## src/rtl/y86_seq_ctrl.sv

```systemverilog
// y86_seq_ctrl: multi-cycle sequencer for the Y86 datapath.
// Steps each instruction through F, D, E, M, W and P. Each stage has a
// one-hot enable, and the fetch and data memory ports use ready handshakes.
// The Y86 status code is tracked here. The core parks in HALT on a halt
// instruction, an invalid icode, a memory fault or a memory timeout.
// Optional build macro: PERF_CNT_EN adds the cycle_cnt and inst_cnt counters.
module y86_seq_ctrl #(
  parameter int unsigned MEM_TIMEOUT = 15
) (
  input  logic       clk,
  input  logic       rst,
  input  logic       run,
  input  logic [3:0] icode,
  input  logic       rom_ready,
  input  logic       rom_error,
  input  logic       mem_ready,
  input  logic       mem_error,
  output logic       fetch_req,
  output logic       dec_en,
  output logic       exe_en,
  output logic       mem_req,
  output logic       mem_wr,
  output logic       wb_en,
  output logic       pc_en,
  output logic [2:0] stat,
  output logic       halted
`ifdef PERF_CNT_EN
  ,
  output logic [31:0] cycle_cnt,
  output logic [31:0] inst_cnt
`endif
);

  typedef enum logic [2:0] {
    S_IDLE = 3'd0,
    S_F    = 3'd1,
    S_D    = 3'd2,
    S_E    = 3'd3,
    S_M    = 3'd4,
    S_W    = 3'd5,
    S_P    = 3'd6,
    S_HALT = 3'd7
  } state_t;

  localparam logic [2:0] STAT_AOK = 3'd1;
  localparam logic [2:0] STAT_HLT = 3'd2;
  localparam logic [2:0] STAT_ADR = 3'd3;
  localparam logic [2:0] STAT_INS = 3'd4;

  // The last wait cycle before a stalled request becomes an address fault.
  localparam logic [7:0] WAIT_LAST = 8'(MEM_TIMEOUT - 1);

  state_t     state_q, state_d;
  logic [2:0] stat_q, stat_d;
  logic [7:0] wait_q, wait_d;
  logic       wr_q, wr_d;

  // mrmovl, rmmovl, call, ret, push and pop all touch data memory.
  function automatic logic is_mem_op(input logic [3:0] ic);
    return ic inside {4'h4, 4'h5, 4'h8, 4'h9, 4'hA, 4'hB};
  endfunction

  // Instructions that write registers without a memory access.
  function automatic logic is_reg_op(input logic [3:0] ic);
    return ic inside {4'h2, 4'h3, 4'h6};
  endfunction

  // Memory instructions that also update a register after the access.
  function automatic logic mem_then_wb(input logic [3:0] ic);
    return ic inside {4'h5, 4'h8, 4'h9, 4'hA, 4'hB};
  endfunction

  // Store-type memory instructions: rmmovl, call and push.
  function automatic logic is_store(input logic [3:0] ic);
    return ic inside {4'h4, 4'h8, 4'hA};
  endfunction

  // State, status, wait counter and the latched write flag.
  // NOTE: registered state is updated with <= so every flop samples
  // pre-edge values; blocking here would create order-dependent races.
  always_ff @(posedge clk or posedge rst) begin
    if (rst) begin
      state_q <= S_IDLE;
      stat_q  <= STAT_AOK;
      wait_q  <= '0;
      wr_q    <= 1'b0;
    end else begin
      state_q <= state_d;
      stat_q  <= stat_d;
      wait_q  <= wait_d;
      wr_q    <= wr_d;
    end
  end

  // Next-state logic. It also handles fault capture and the timeout count.
  always_comb begin
    // NOTE: defaults come first so every path assigns every signal;
    // a missing branch would otherwise infer a latch.
    state_d = state_q;
    stat_d  = stat_q;
    wait_d  = wait_q;
    wr_d    = wr_q;
    unique case (state_q)
      S_IDLE: if (run) state_d = S_F;
      S_F: begin
        if (rom_ready) begin
          if (rom_error) begin
            state_d = S_HALT;
            stat_d  = STAT_ADR;
          end else begin
            state_d = S_D;
          end
        end else if (wait_q == WAIT_LAST) begin
          state_d = S_HALT;
          stat_d  = STAT_ADR;
        end else begin
          wait_d = wait_q + 8'd1;
        end
      end
      S_D: begin
        if (icode == 4'h0) begin
          state_d = S_HALT;
          stat_d  = STAT_HLT;
        end else if (icode > 4'hB) begin
          state_d = S_HALT;
          stat_d  = STAT_INS;
        end else begin
          state_d = S_E;
        end
      end
      S_E: begin
        if (is_mem_op(icode)) begin
          state_d = S_M;
          wr_d    = is_store(icode);
        end else if (is_reg_op(icode)) begin
          state_d = S_W;
        end else begin
          state_d = S_P;
        end
      end
      S_M: begin
        if (mem_ready) begin
          if (mem_error) begin
            state_d = S_HALT;
            stat_d  = STAT_ADR;
          end else begin
            state_d = mem_then_wb(icode) ? S_W : S_P;
          end
        end else if (wait_q == WAIT_LAST) begin
          state_d = S_HALT;
          stat_d  = STAT_ADR;
        end else begin
          wait_d = wait_q + 8'd1;
        end
      end
      S_W:     state_d = S_P;
      S_P:     state_d = run ? S_F : S_IDLE;
      S_HALT:  state_d = S_HALT;
      default: state_d = S_IDLE;
    endcase
    // Each wait window starts fresh in the new state.
    if (state_d != state_q) wait_d = '0;
  end

  // Moore outputs: decoded only from registered state, never from inputs.
  always_comb begin
    fetch_req = (state_q == S_F);
    dec_en    = (state_q == S_D);
    exe_en    = (state_q == S_E);
    mem_req   = (state_q == S_M);
    mem_wr    = (state_q == S_M) && wr_q;
    wb_en     = (state_q == S_W);
    pc_en     = (state_q == S_P);
    halted    = (state_q == S_HALT);
    stat      = stat_q;
  end

`ifdef PERF_CNT_EN
  // Performance counters: active cycles and retired instructions.
  always_ff @(posedge clk or posedge rst) begin
    if (rst) begin
      cycle_cnt <= '0;
      inst_cnt  <= '0;
    end else begin
      if (state_q != S_IDLE && state_q != S_HALT) cycle_cnt <= cycle_cnt + 32'd1;
      if (state_q == S_P) inst_cnt <= inst_cnt + 32'd1;
    end
  end
`endif

endmodule

```

## config.mk

```make
export PLATFORM = ihp-sg13g2
export DESIGN_NAME = y86_seq_ctrl
export DESIGN_NICKNAME = d
export VERILOG_FILES = /design/src/rtl/y86_seq_ctrl.sv
export SDC_FILE = /design/constraint.sdc
export NUM_CORES = 1
export LEC_CHECK = 0
export BUFFER_PORTS_ARGS = -buffer_cell sg13g2_buf_4
export CAP_MARGIN = 20
export CORE_AREA = 18 18 81 84
export CTS_CLUSTER_SIZE = 4
export DETAILED_ROUTE_END_ITERATION = 16
export DIE_AREA = 0 0 99 102
export PLACE_DENSITY_LB_ADDON = 0.1
export SLEW_MARGIN = 25
export SYNTH_ARGS = -nofsm -noshare
export SYNTH_HDL_FRONTEND = slang
export SYNTH_SLANG_ARGS = --single-unit
```

## constraint.sdc

```tcl
create_clock -name clk -period 2.5 [get_ports clk]
set_input_delay 0.25 -clock clk [delete_from_list [all_inputs] [get_ports clk]]
set_output_delay 0.25 -clock clk [all_outputs]
set_load 0.1 [all_outputs]
```

---- Word-level counts from Yosys, hierarchy flattened ----
Index checks and enable logic that the tools add are counted.
storage, ports and cells
  input port bits ......................... 11
  output and inout bits ................... 11
  word-level logic and storage cells ...... 67
  bits in registers ....................... 15
cells by class
  multiplexer cells ....................... 26
  add/subtract/negate cells ............... 1
  equal/unequal tests ..................... 23
  magnitude comparators ................... 1
  reductions and logical operators ........ 12
operator list
  kind                                                                      number
  3-bit 2-to-1 mux                                                          14
  8-bit 2-to-1 mux                                                          4
  3-bit case mux with 8 select lines                                        1
  4-bit == test (second input constant)                                     4
  8-bit case mux with 2 select lines                                        1
  3-bit == test (second input constant)                                     4
  4-bit by 3-bit == test with 1-bit output (second input constant)          3
  3-bit nonzero test                                                        4
  3-bit case mux with 3 select lines                                        1
  8-bit by 1-bit adder with 8-bit output (second input constant)            1
  4-bit by 2-bit == test with 1-bit output (second input constant)          2
  8-bit by 4-bit == test with 1-bit output (second input constant)          1
  2-bit 2-to-1 mux                                                          4
  3-bit by 2-bit == test with 1-bit output (second input constant)          2
  3-bit by 2-bit inequality test with 1-bit output (second input constant)  2
  3-bit inequality test (second input constant)                             2
  6-bit nonzero test                                                        1
  5-bit nonzero test                                                        1
  4-bit greater-than comparator (second input constant)                     1
  4-bit logical NOT                                                         1
  4-bit AND reduction                                                       1
  3-bit by 1-bit == test with 1-bit output (second input constant)          1
  3-bit logical NOT                                                         1
  3-bit by 1-bit inequality test with 1-bit output (second input constant)  1
  other kinds (5)                                                           5

---- Depth between registers and ports, before layout ----
Gate-level depths: netlist (run 1).
  depth after elaboration ................. 9
  depth in mapped cells ................... 8
  gate-level depth less buffers ........... 6

---- Least setup slack after synthesis (run 1) ----
OpenSTA, ideal clock, no wires.
  path type ............................... reg-to-reg
  start ................................... register state_q[2]
  end ..................................... register stat_q[1], in the netlist stat[1]
  library setup time ...................... 116 ps
  data arrival time ....................... 1597 ps
  stages on the path, launching flop included .. 7
  slack ................................... 787 ps
  period minus slack after synthesis ...... 1713 ps
  cells stage by stage .................... dfrbpq_1 buf_1 nand2b_1 nor2_1 a221oi_1 a21oi_1 or3_1
on the way
  cells in the longest elaborated chain, start to end .. 3
  elaborated cells on any way between the ends .. 9
RTL lines
  element                                                                                                         RTL line  text
  from (decl)                                                                                                     53        state_t state_q, state_d;
  from (signal assigned)                                                                                          88        state_q <= state_d;
  3-bit by 2-bit == test with 1-bit output (*)                                                                    n/a
  named net dec_en                                                                                                19        output logic dec_en,
  3-bit by 1-bit inequality test with 1-bit output (no source line) / 3-bit nonzero test (equally long branches)  n/a
  4-bit AND reduction (no source line)                                                                            n/a
  to (signal assigned)                                                                                            89        stat_q <= stat_d;
  to (decl)                                                                                                       54        logic [2:0] stat_q, stat_d;
Mark *: on every way through the listed nets, which the timed path passes. The rest lies on a longest branch.
A chain may end at the register's enable or synchronous reset.

---- Final worst setup path (run 1) ----
  start ................................... register wait_q[1]
  end ..................................... register wait_q[2]
on the way
  cells in the longest elaborated chain, start to end .. 7
  elaborated cells on any way between the ends .. 16
RTL lines
  element                                                                                                         RTL line  text
  from (decl)                                                                                                     55        logic [7:0] wait_q, wait_d;
  from (signal assigned)                                                                                          90        wait_q <= wait_d;
  8-bit by 4-bit == test with 1-bit output                                                                        113, 149
  3-bit 2-to-1 mux                                                                                                113, 149
  3-bit 2-to-1 mux, on equally long branches                                                                      142, 106
  3-bit case mux with 8 select lines                                                                              103       unique case (state_q)
  3-bit inequality test                                                                                           162       if (state_d != state_q) wait_d = '0;
  3-bit by 2-bit inequality test with 1-bit output (no source line) / 3-bit nonzero test (equally long branches)  n/a
  3-bit AND reduction (no source line)                                                                            n/a
Parallel ways exist; a longest one is shown, timed or not. The select of a mux whose other input is x is not followed.

==> qor.csv, run 1 <==
stage;metric;value;unit
floorplanning;die_h;102;um
sta;setup_viol_count_final;0;
critical_path;crit_path_start_kind;flip-flop;
sta;finalCriticalPeriod;1.546;ns
cts;htreeDepth;2;
route;drt_iter0_drc;91;
floorplanning;num_rows;17;
cts;cts-root-buf;buf_2;
finish;multi_input_area;1165;sq um
critical_path;cpLargestDelayFamily;compound AO/OA/AOI/OAI gates;
grt;grt_pass1_vias;1119;
cts;clock_path_buffers;2;
finish;n_antenna_cell;0;
grt;antenna_found_initial;0;
floorplanning;pin_count;22;
place;hpwl;3.338;mm
floorplanning;dieArea;10100;sq um
logic_synthesis;syn_avg_cell_area;13.80;sq um
finish;regArea;734.8;sq um
logic_synthesis;synth.distinct_cells;28;
logic_synthesis;synthCells;148;
floorplanning;die_x;99;um
finish;n_fill_cell;222;
critical_path;worst-r2r-setup-slack;0.95;ns
finish;synthToLayoutAreaGrowth;16.43;%
pwr;powerDensity;513.3;nW/um^2
critical_path;worst_path_largest_cell_delay;0.27;ns
logic_synthesis;ys_seq_area_share;35.97;%
floorplanning;n_tap_cell;0;
cts;cts_tree;built;
place;dp.cells;169;
hold_path;hold_class;in2reg;
sta;fanout_violations;0;
job;cap_violations;0;
outcome;status;complete, no violations;
grt;grt_usage;6.195;%
route;drtPass1Iterations;4;
critical_path;critical_path.max_fanout;8;
grt;grt_pass1_wl;6.782;mm
finish;stdcell_count;175;
sta;rsz0062_at_grt;no;
logic_synthesis;syn-num-nets;159;
logic_synthesis;syn_area;2043;sq um
cts;hold_buffers;0;
cts;cts_buffers;5;
place;portBuffers;21;
logic_synthesis;ys_seq_elements;15;
cts;insertion_delay;0.19;ns
finish;layout.nets;187;
sta;slew_headroom;82.87;%
pwr;ir_drop;2521;uV
grt;grt_max_degree;9;
floorplanning;core;4010;sq um
critical_path;cp.required;2.53;ns
critical_path;crit_slowest_cell;or4_1;
logic_synthesis;ys_warn_count;1;
sta;max_freq;647.0;MHz
critical_path;critPathCaptureType;flip-flop;
sta;final-hold-violation-count;0;
critical_path;cp.arrival;1.58;ns
floorplanning;initial_utilization;50.95;%
route;drc_errors;0;
finish;post_route_cells_drive_above_1_share;16.00;%
sta;tns;0;ns
cts;clock_sinks;15;
sta;slew_viol_final;0;
pwr;power.leakage;114.0;nW
critical_path;path_cells;nand3_1, or4_1, a221oi_1, o21ai_1, a221oi_1;
route;vias;1139;
critical_path;cpMostUsedCell;a221oi_1;
route;routed_wl;4.218;mm
sta;fin_worst_skew;0.01610;ns
sta;finalCritPeriodShare;61.82;%
critical_path;crit_type;reg2reg;
route;drtAntennaViolNets;0;
place;globalplace.congestion;0.4355;
sta;tightestPinTransition;0.4294;ns
critical_path;path_buf_inv;0;
cts;ctsResizeCount;0;
route;avgRoutedWirePerCell;24.10;um
cts;clkTransAtPathRegs;0.06;ns
grt;overflow;0;
route;via_per_inst;6.509;
cts;post-cts-setup-buffer-count;0;
[sequential cells by signal, indices dropped and copies added, names as in the netlist]
| register | cells |
|---|---|
| wr_q | 1 |
| stat | 3 |
| state_q | 3 |
| wait_q | 8 |
[layout by cell type, fill, tap and decap left out, drive strengths merged, types with 4 or more instances in the layout]
cell type,Yosys,routed
buf,8,34
o21ai,18,18
dfrbpq,15,15
nor2,14,14
inv,12,13
a221oi,12,12
a21oi,11,11
nand2b,8,8
nand2,7,7
xor2,6,6
nor3,5,5
nor4,4,4
or2,4,4
[synth_stat cells]
master | count | share of area, %
inv_1 | 12 | 3.2
a21oi_1 | 11 | 4.9
buf_2 | 3 | 1.3
nor2_1 | 14 | 5.0
or2_1 | 4 | 1.8
nand4_1 | 1 | 0.53
and2_1 | 2 | 0.89
or3_1 | 2 | 1.2
or4_2 | 1 | 0.80
a22oi_1 | 2 | 1.1
nor3_1 | 5 | 2.2
buf_4 | 2 | 1.4
mux2_1 | 1 | 0.89
nand3_1 | 3 | 1.3
a21o_1 | 2 | 1.2
or3_2 | 1 | 0.71
nand2b_1 | 8 | 3.6
nand2_1 | 7 | 2.5
dfrbpq_1 | 15 | 36
or4_1 | 2 | 1.4
nor2b_1 | 3 | 1.3
xnor2_1 | 3 | 2.1
xor2_1 | 6 | 4.3
nor4_1 | 4 | 2.1
and3_1 | 1 | 0.62
a221oi_1 | 12 | 8.5
o21ai_1 | 18 | 8.0
buf_1 | 3 | 1.1
[final timing paths]
path | start | end | cells after the start
worst max-delay path | wait_q[1] | wait_q[2] | 5
worst min-delay path | icode[3] | wr_q | 2
worst max register to register | wait_q[1] | wait_q[2] | 5
worst min register to register | stat[0] | stat[0] | 2
max in group asynchronous | rst | wait_q[4] | 3
min in group asynchronous | rst | state_q[0] | 2
[final cells by class]
cell class	count	share of cell area (%)
Timing Repair Buffer	29	15.26
Clock inverter	1	0.2288
Clock buffer	5	1.907
Inverter	12	2.746
Sequential cell	15	30.89
Multi-Input combinational cell	113	48.97
[routing by layer]
| metal | wire (um) | global-route usage, % | vias to the layer above | share of wire (%) |
|---|---|---|---|---|
| Metal5 | 0 | 0 | - | 0 |
| Metal4 | 158 | 0.3761 | 0 | 3.7 |
| Metal3 | 1596 | 8.064 | 31 | 38 |
| Metal2 | 2462 | 17.35 | 509 | 58 |
| Metal1 | - | - | 599 | - |
[kinds of logic after synthesis]
group                  Yosys count  share of synthesized area (%)
flip-flops                      15                          35.97
XOR/XNOR                         9                          6.395
AND/OR/NAND/NOR                 58                          26.02
buffers and inverters           20                          7.016
AO/OA/AOI/OAI                   45                          23.71
multiplexers                     1                         0.8881
[per-stage QoR]
stage / hold WS [ns] / cell area, sq um / setup WS (ns) / utilization [%] / power, mW
finish: 0.2645 / 2379 / 0.9544 / 59.32 / 1.221
global placement: 0.2730 / 2328 / 1.066 / 58.05 / 1.114
detailed placement: 0.2805 / 2328 / 0.9755 / 58.05 / 1.125
CTS: 0.2526 / 2379 / 0.9608 / 59.32 / 1.223
global route: 0.2437 / 2379 / 0.8150 / 59.32 / 1.290
floorplan: 0.2616 / 2043 / 0.7874 / - / 0.9712
[power breakdown]
group | total, mW | internal [mW] | switching (mW)
Combinational | 0.700 | 0.202 | 0.497
Clock | 0.0956 | 0.0407 | 0.0548
Sequential | 0.426 | 0.398 | 0.0278
Total | 1.22 | 0.641 | 0.580
No activity file was read; power rests on OpenSTA's default activity.
==> run 2: changes to the inputs <==
CORE_AREA = unset   (was 18 18 81 84)
CORE_UTILIZATION = 51   (was unset)
DIE_AREA = unset   (was 0 0 99 102)
clock period = 1.3 ns   (was 2.5 ns; I/O delays follow)
==> qor.csv, run 2 (synthesized netlist as in run 1, its figures left out) <==
stage;metric;value;unit;change
finish;regMostFlops;wait_q;;
cts;cts-root-buf;buf_2;;
grt;grt_pass1_vias;1181;;+5.5%
route;drt_iter0_drc;118;;+30%
pwr;power.leakage;96.36;nW;-16%
critical_path;critPathCaptureType;flip-flop;;
grt;overflow;0;;unchanged
sta;slew_viol_final;0;;unchanged
grt;antenna_found_initial;0;;unchanged
sta;worst_slack;-0.03279;ns;-0.9872 ns
finish;n_fill_cell;190;;-14%
hold_path;hold_class;in2reg;;
finish;layout.nets;198;;+5.9%
cts;clkTransAtPathRegs;0.06;ns;about the same
sta;finalCriticalPeriod;1.333;ns;-0.2128 ns
sta;setup_viol_count_final;8;;+8
hold_path;worstHoldPathCells;2;;unchanged
cts;insertion_delay;0.18;ns;about the same
sta;fanout_violations;0;;unchanged
sta;rsz0062_at_grt;yes;;
critical_path;worstRegToRegCells;6;;+1
finish;largest_reg_flops;8;;unchanged
job;cap_violations;0;;unchanged
cts;clock_path_buffers;2;;unchanged
sta;fin_worst_skew;0.009441;ns;-0.006660 ns
critical_path;rr_startpoint;wait_q[6];;
grt;grt_util_metal3;10.79;%;+2.7 points
sta;finalCritPeriodShare;102.5;%;+41 points
place;dp.cells;177;;+4.7%
cts;hold_buffers;0;;unchanged
floorplanning;die_h;98.29;um;-3.6%
grt;grt_pass1_wl;7.048;mm;+3.9%
grt;grtUsagemetal4;0;%;-0.38 points
floorplanning;initial_utilization;53.72;%;+2.8 points
floorplanning;dieArea;9661;sq um;-4.3%
route;drtAntennaViolNets;0;;unchanged
critical_path;critical_path.max_fanout;8;;unchanged
cts;cts_buffers;5;;unchanged
critical_path;crit_path_start_kind;flip-flop;;
route;routed_wl;4.546;mm;+7.8%
grt;grt_usage;6.849;%;+0.65 points
sta;tightestPinTransition;0.3291;ns;-0.1003 ns
cts;clock_sinks;15;;unchanged
route;avgRoutedWirePerCell;24.44;um;+1.4%
route;metal3_length;2.021;mm;+27%
route;drc_errors;0;;unchanged
finish;n_antenna_cell;0;;unchanged
finish;mostFrequentLayoutCells;buf_4 (21), o21ai_1 (18), buf_1 (16);;
sta;max_freq;750.3;MHz;+16%
cts;cts_tree;built;;
finish;post_route_cells_drive_above_1_share;23.12;%;+7.1 points
finish;stdcell_count;186;;+6.3%
pwr;ir_drop;8961;uV;+260%
route;drtPass1Iterations;4;;unchanged
finish;synthToLayoutAreaGrowth;23.18;%;
route;vias;1207;;+6.0%
cts;htreeDepth;2;;unchanged
outcome;failed_checks;setup timing;;
place;portBuffers;21;;unchanged
sta;slew_headroom;86.87;%;+4.0 points
critical_path;cp.arrival;1.37;ns;-0.21 ns
critical_path;r2r-end;wait_q[6];;
grt;grtUsagemetal2;17.43;%;+0.079 points
floorplanning;num_rows;16;;-1
critical_path;crit_type;reg2reg;;
place;dpl_cell_area;2402;sq um;+3.2%
floorplanning;core;3803;sq um;-5.2%
critical_path;cp.required;1.34;ns;-1.19 ns
finish;final_common_cell;buf_4;;
grt;grt_max_degree;9;;unchanged
hold_path;min-delay-start;icode[3];;
outcome;status;finished, violations left;;
critical_path;worst-r2r-setup-slack;-0.03;ns;-0.99 ns
finish;design_area;2517;sq um;+5.8%
grt;grt.busiest_layer;Metal2;;
route;wl_metal4;262;um;+66%
place;globalplace.congestion;0.4593;;+5.5%
place;hpwl;3.576;mm;+7.1%
route;via_per_inst;6.489;;-0.30%
floorplanning;pin_count;22;;unchanged
hold_path;min_to;wr_q;;
floorplanning;die_x;98.29;um;-0.72%
sta;final-hold-violation-count;0;;unchanged
route;wl_metal2;2.262;mm;-8.1%
floorplanning;n_tap_cell;0;;unchanged
pwr;powerDensity;980.4;nW/um^2;+91%
sta;whs;0.1309;ns;-0.1336 ns
-- run 2: cell count changes in the layout (fill, tap and decap cells not counted), sizes merged --
cell	change
buf	+11
-- run 2: area by class of cell --
cell class	count	area [sq um]	share of cell area, %
clock inverter	1	5.443	0.2163
inverter	12	68.95	2.740
timing repair buffer	40	462.7	18.39
multi-input combinational	113	1190	47.30
sequential	15	743.9	29.56
clock buffer	5	45.36	1.802
-- run 2: timing repair --
| item | 4_1_cts | 5_1_grt |
|---|---|---|
| setup buffers | 1 | 2 |
| gates resized for setup | 0 | 11 |
| endpoints found under the setup margin | 8 | 10 |
| pin swaps | 1 | 9 |
| endpoints found under the hold margin | 0 | 0 |
-- run 2: metal layers --
metal,up-vias,part of all wire [%]
Metal1,616,-
Metal2,539,50
Metal3,52,44
Metal4,0,5.8
Metal5,-,0
-- run 2: critical path, cell delays in order, from the launching register on --
cell	delay, ns
dfrbpq_2	0.20
or3_1	0.15
or4_1	0.20
a221oi_1	0.24
o21ai_1	0.15
buf_4	0.13
a221oi_1	0.13
-- run 2: how the worst max path moves through the flow --
stage,startpoint,endpoint,depth (start not counted)
final,wait_q[6],wait_q[6],6
after global placement,wait_q[4],wait_q[0],6
after global routing,wait_q[7],wait_q[7],6
after floorplan,state_q[2],stat[1],6
after detailed placement,wait_q[2],wait_q[6],6
after CTS,state_q[1],dec_en,6
-- run 2: per-stage QoR --
| stage | total power [mW] | setup WS, ns | setup TNS [ns] | util [%] |
|---|---|---|---|---|
| global placement | 2.206 | 0.07134 | 0 | 63.17 |
| finish | 2.467 | -0.03279 | -0.2258 | 66.17 |
| CTS | 2.415 | 0.009508 | 0 | 64.69 |
| global route | 2.596 | -0.07657 | -0.5685 | 66.17 |
| floorplan | 1.881 | -0.03248 | -0.03248 | - |
| detailed placement | 2.227 | -0.01236 | -0.02446 | 63.17 |
-- run 2: where the power goes --
| part | switching (mW) | total, mW | internal (mW) |
|---|---|---|---|
| clock network | 0.106 | 0.184 | 0.0783 |
| logic | 0.987 | 1.43 | 0.447 |
| registers | 0.0769 | 0.849 | 0.772 |
| total | 1.17 | 2.47 | 1.30 |
==> run 3: changes to the inputs <==
CTS_BUF_LIST = sg13g2_buf_16   (was unset)
CTS_CLUSTER_DIAMETER = 60   (was unset)
==> qor.csv, run 3 (synthesized netlist as in run 1, its figures left out) <==
stage;metric;value;unit;change
critical_path;critPathCaptureType;flip-flop;;
critical_path;crit_path_start_kind;flip-flop;;
sta;slew_viol_final;0;;unchanged
critical_path;cpMostUsedCell;a221oi_1;;
cts;cts_buffers;5;;unchanged
job;cap_violations;0;;unchanged
cts;htreeDepth;2;;unchanged
grt;grt_pass1_vias;1193;;+1.0%
sta;rsz0062_at_grt;yes;;
critical_path;worst_path_largest_cell_delay;0.26;ns;+0.02 ns
route;avgRoutedWirePerCell;24.26;um;-0.75%
floorplanning;num_rows;16;;unchanged
critical_path;endpoint;wait_q[0];;
cts;cts_tree;built;;
sta;fanout_violations;0;;unchanged
grt;grt_pass1_wl;7.070;mm;+0.31%
grt;grt_usage;6.849;%;unchanged
sta;tns;-0.1094;ns;+0.1164 ns
finish;post_route_cells_drive_above_1_share;22.58;%;-0.54 points
route;drtAntennaViolNets;0;;unchanged
floorplanning;dieArea;9661;sq um;unchanged
sta;finalCritPeriodShare;101.5;%;-0.98 points
critical_path;r2r-end;wait_q[0];;
floorplanning;initial_utilization;53.72;%;unchanged
grt;grt_max_degree;9;;unchanged
critical_path;crit_slowest_cell;a221oi_1;;
place;portBuffers;21;;unchanged
finish;multi_input_area;1192;sq um;+0.15%
finish;final_common_cell;buf_4;;
floorplanning;die_x;98.29;um;unchanged
sta;tightestPinTransition;0.3269;ns;-0.002287 ns
critical_path;cp.required;1.29;ns;-0.05 ns
grt;overflow;0;;unchanged
critical_path;cp.arrival;1.31;ns;-0.06 ns
route;vias;1214;;+0.58%
grt;antenna_found_initial;0;;unchanged
finish;layout.nets;198;;unchanged
place;dpl_worst_slack;-0.01236;ns;unchanged
place;globalplace.congestion;0.4593;;unchanged
pwr;power;2.999;mW;+22%
critical_path;rr_startpoint;wait_q[7];;
pwr;ir_drop;17160;uV;+91%
floorplanning;pin_count;22;;unchanged
sta;whs;0.1918;ns;+0.06089 ns
outcome;failed_checks;setup timing;;
route;drc_errors;0;;unchanged
critical_path;startpoint;wait_q[7];;
outcome;status;finished, violations left;;
cts;clkTransAtPathRegs;0.02;ns;-0.04 ns
cts;hold_buffers;0;;unchanged
cts;clock_sinks;15;;unchanged
route;routed_wl;4.512;mm;-0.75%
critical_path;worst-r2r-setup-slack;-0.02;ns;about the same
route;via_per_inst;6.527;;+0.58%
finish;mostFrequentLayoutCells;buf_4 (22), o21ai_1 (18), buf_1 (16);;
finish;regArea;742.1;sq um;-0.24%
finish;n_fill_cell;178;;-6.3%
critical_path;worstRegToRegCells;6;;unchanged
place;hpwl;3.576;mm;unchanged
hold_path;hold_class;in2reg;;
sta;max_freq;757.6;MHz;+0.97%
sta;final-hold-violation-count;0;;unchanged
finish;largest_reg_flops;8;;unchanged
finish;n_antenna_cell;0;;unchanged
route;drt_iter0_drc;135;;+14%
place;dpl_cell_area;2402;sq um;unchanged
floorplanning;core;3803;sq um;unchanged
cts;insertion_delay;0.13;ns;-0.05 ns
finish;synthToLayoutAreaGrowth;31.62;%;
critical_path;path_cells;or3_1, or4_1, a221oi_1, buf_1, or4_2, a221oi_1;;
finish;regMostFlops;wait_q;;
finish;design_area;2689;sq um;+6.8%
floorplanning;die_h;98.29;um;unchanged
sta;worst_slack;-0.01999;ns;+0.01279 ns
cts;clock_path_buffers;2;;unchanged
cts;cts-root-buf;buf_16;;
critical_path;critical_path.max_fanout;8;;unchanged
route;drtPass1Iterations;4;;unchanged
sta;finalCriticalPeriod;1.320;ns;-0.01279 ns
critical_path;crit_type;reg2reg;;
pwr;power.leakage;91.24;nW;-5.3%
sta;setup_viol_count_final;8;;unchanged
sta;fin_worst_skew;0.001114;ns;-0.008326 ns
pwr;powerDensity;1115;nW/um^2;+14%
sta;slew_headroom;86.96;%;+0.091 points
floorplanning;n_tap_cell;0;;unchanged
run 3: layout make-up:
type	count	share of cell area, %
Clock inverter	1	0.2024
Timing Repair Buffer	40	16.87
Clock buffer	5	8.435
Multi-Input combinational cell	113	44.33
Inverter	12	2.564
Sequential cell	15	27.60
run 3: worst min path at each step:
| stage | start | to | slack, ns | depth (start not counted) |
|---|---|---|---|---|
| 2_1_floorplan | icode[3] | wr_q | 0.21 | 1 |
| 3_3_place_gp | stat[0] | stat[0] | 0.28 | 2 |
| 3_5_place_dp | stat[0] | stat[0] | 0.28 | 2 |
| 4_1_cts | icode[3] | wr_q | 0.19 | 2 |
| 5_1_grt | icode[3] | wr_q | 0.20 | 2 |
| 6_report | icode[3] | wr_q | 0.19 | 2 |
run 3: what timing repair did:
| action | in CTS | in global routing |
|---|---|---|
| gates cloned | 0 | 0 |
| gates resized for setup | 0 | 9 |
| pin swaps | 1 | 9 |
| setup buffers | 1 | 2 |
| setup endpoints to repair | 8 | 9 |
run 3: power by group:
| part | internal [mW] | switching, mW |
|---|---|---|
| clock | 0.561 | 0.173 |
| combinational | 0.441 | 0.976 |
| sequential | 0.774 | 0.0759 |
| total | 1.78 | 1.22 |
run 3: critical path, delay by kind of cell (launching register included):
kind,cells,cell delay [ns]
buffers and inverters,1,0.14
DFF,1,0.18
and+or+nand+nor,3,0.51
AOI/OAI and AO/OA,2,0.36
run 3: metal layers:
metal	vias to the layer above	wire, um	track usage, %
Metal3	41	2010	10.56
Metal2	553	2295	17.17
Metal4	0	206	0.5705
Metal5	-	0	0
Metal1	620	-	-
run 3: metrics by stage:
step / instances / util [%]
6_report: 186 / 70.71
3_5_place_dp: 177 / 63.17
2_1_floorplan: 148 / -
4_1_cts: 184 / 69.47
3_3_place_gp: 177 / 63.17
5_1_grt: 186 / 70.71
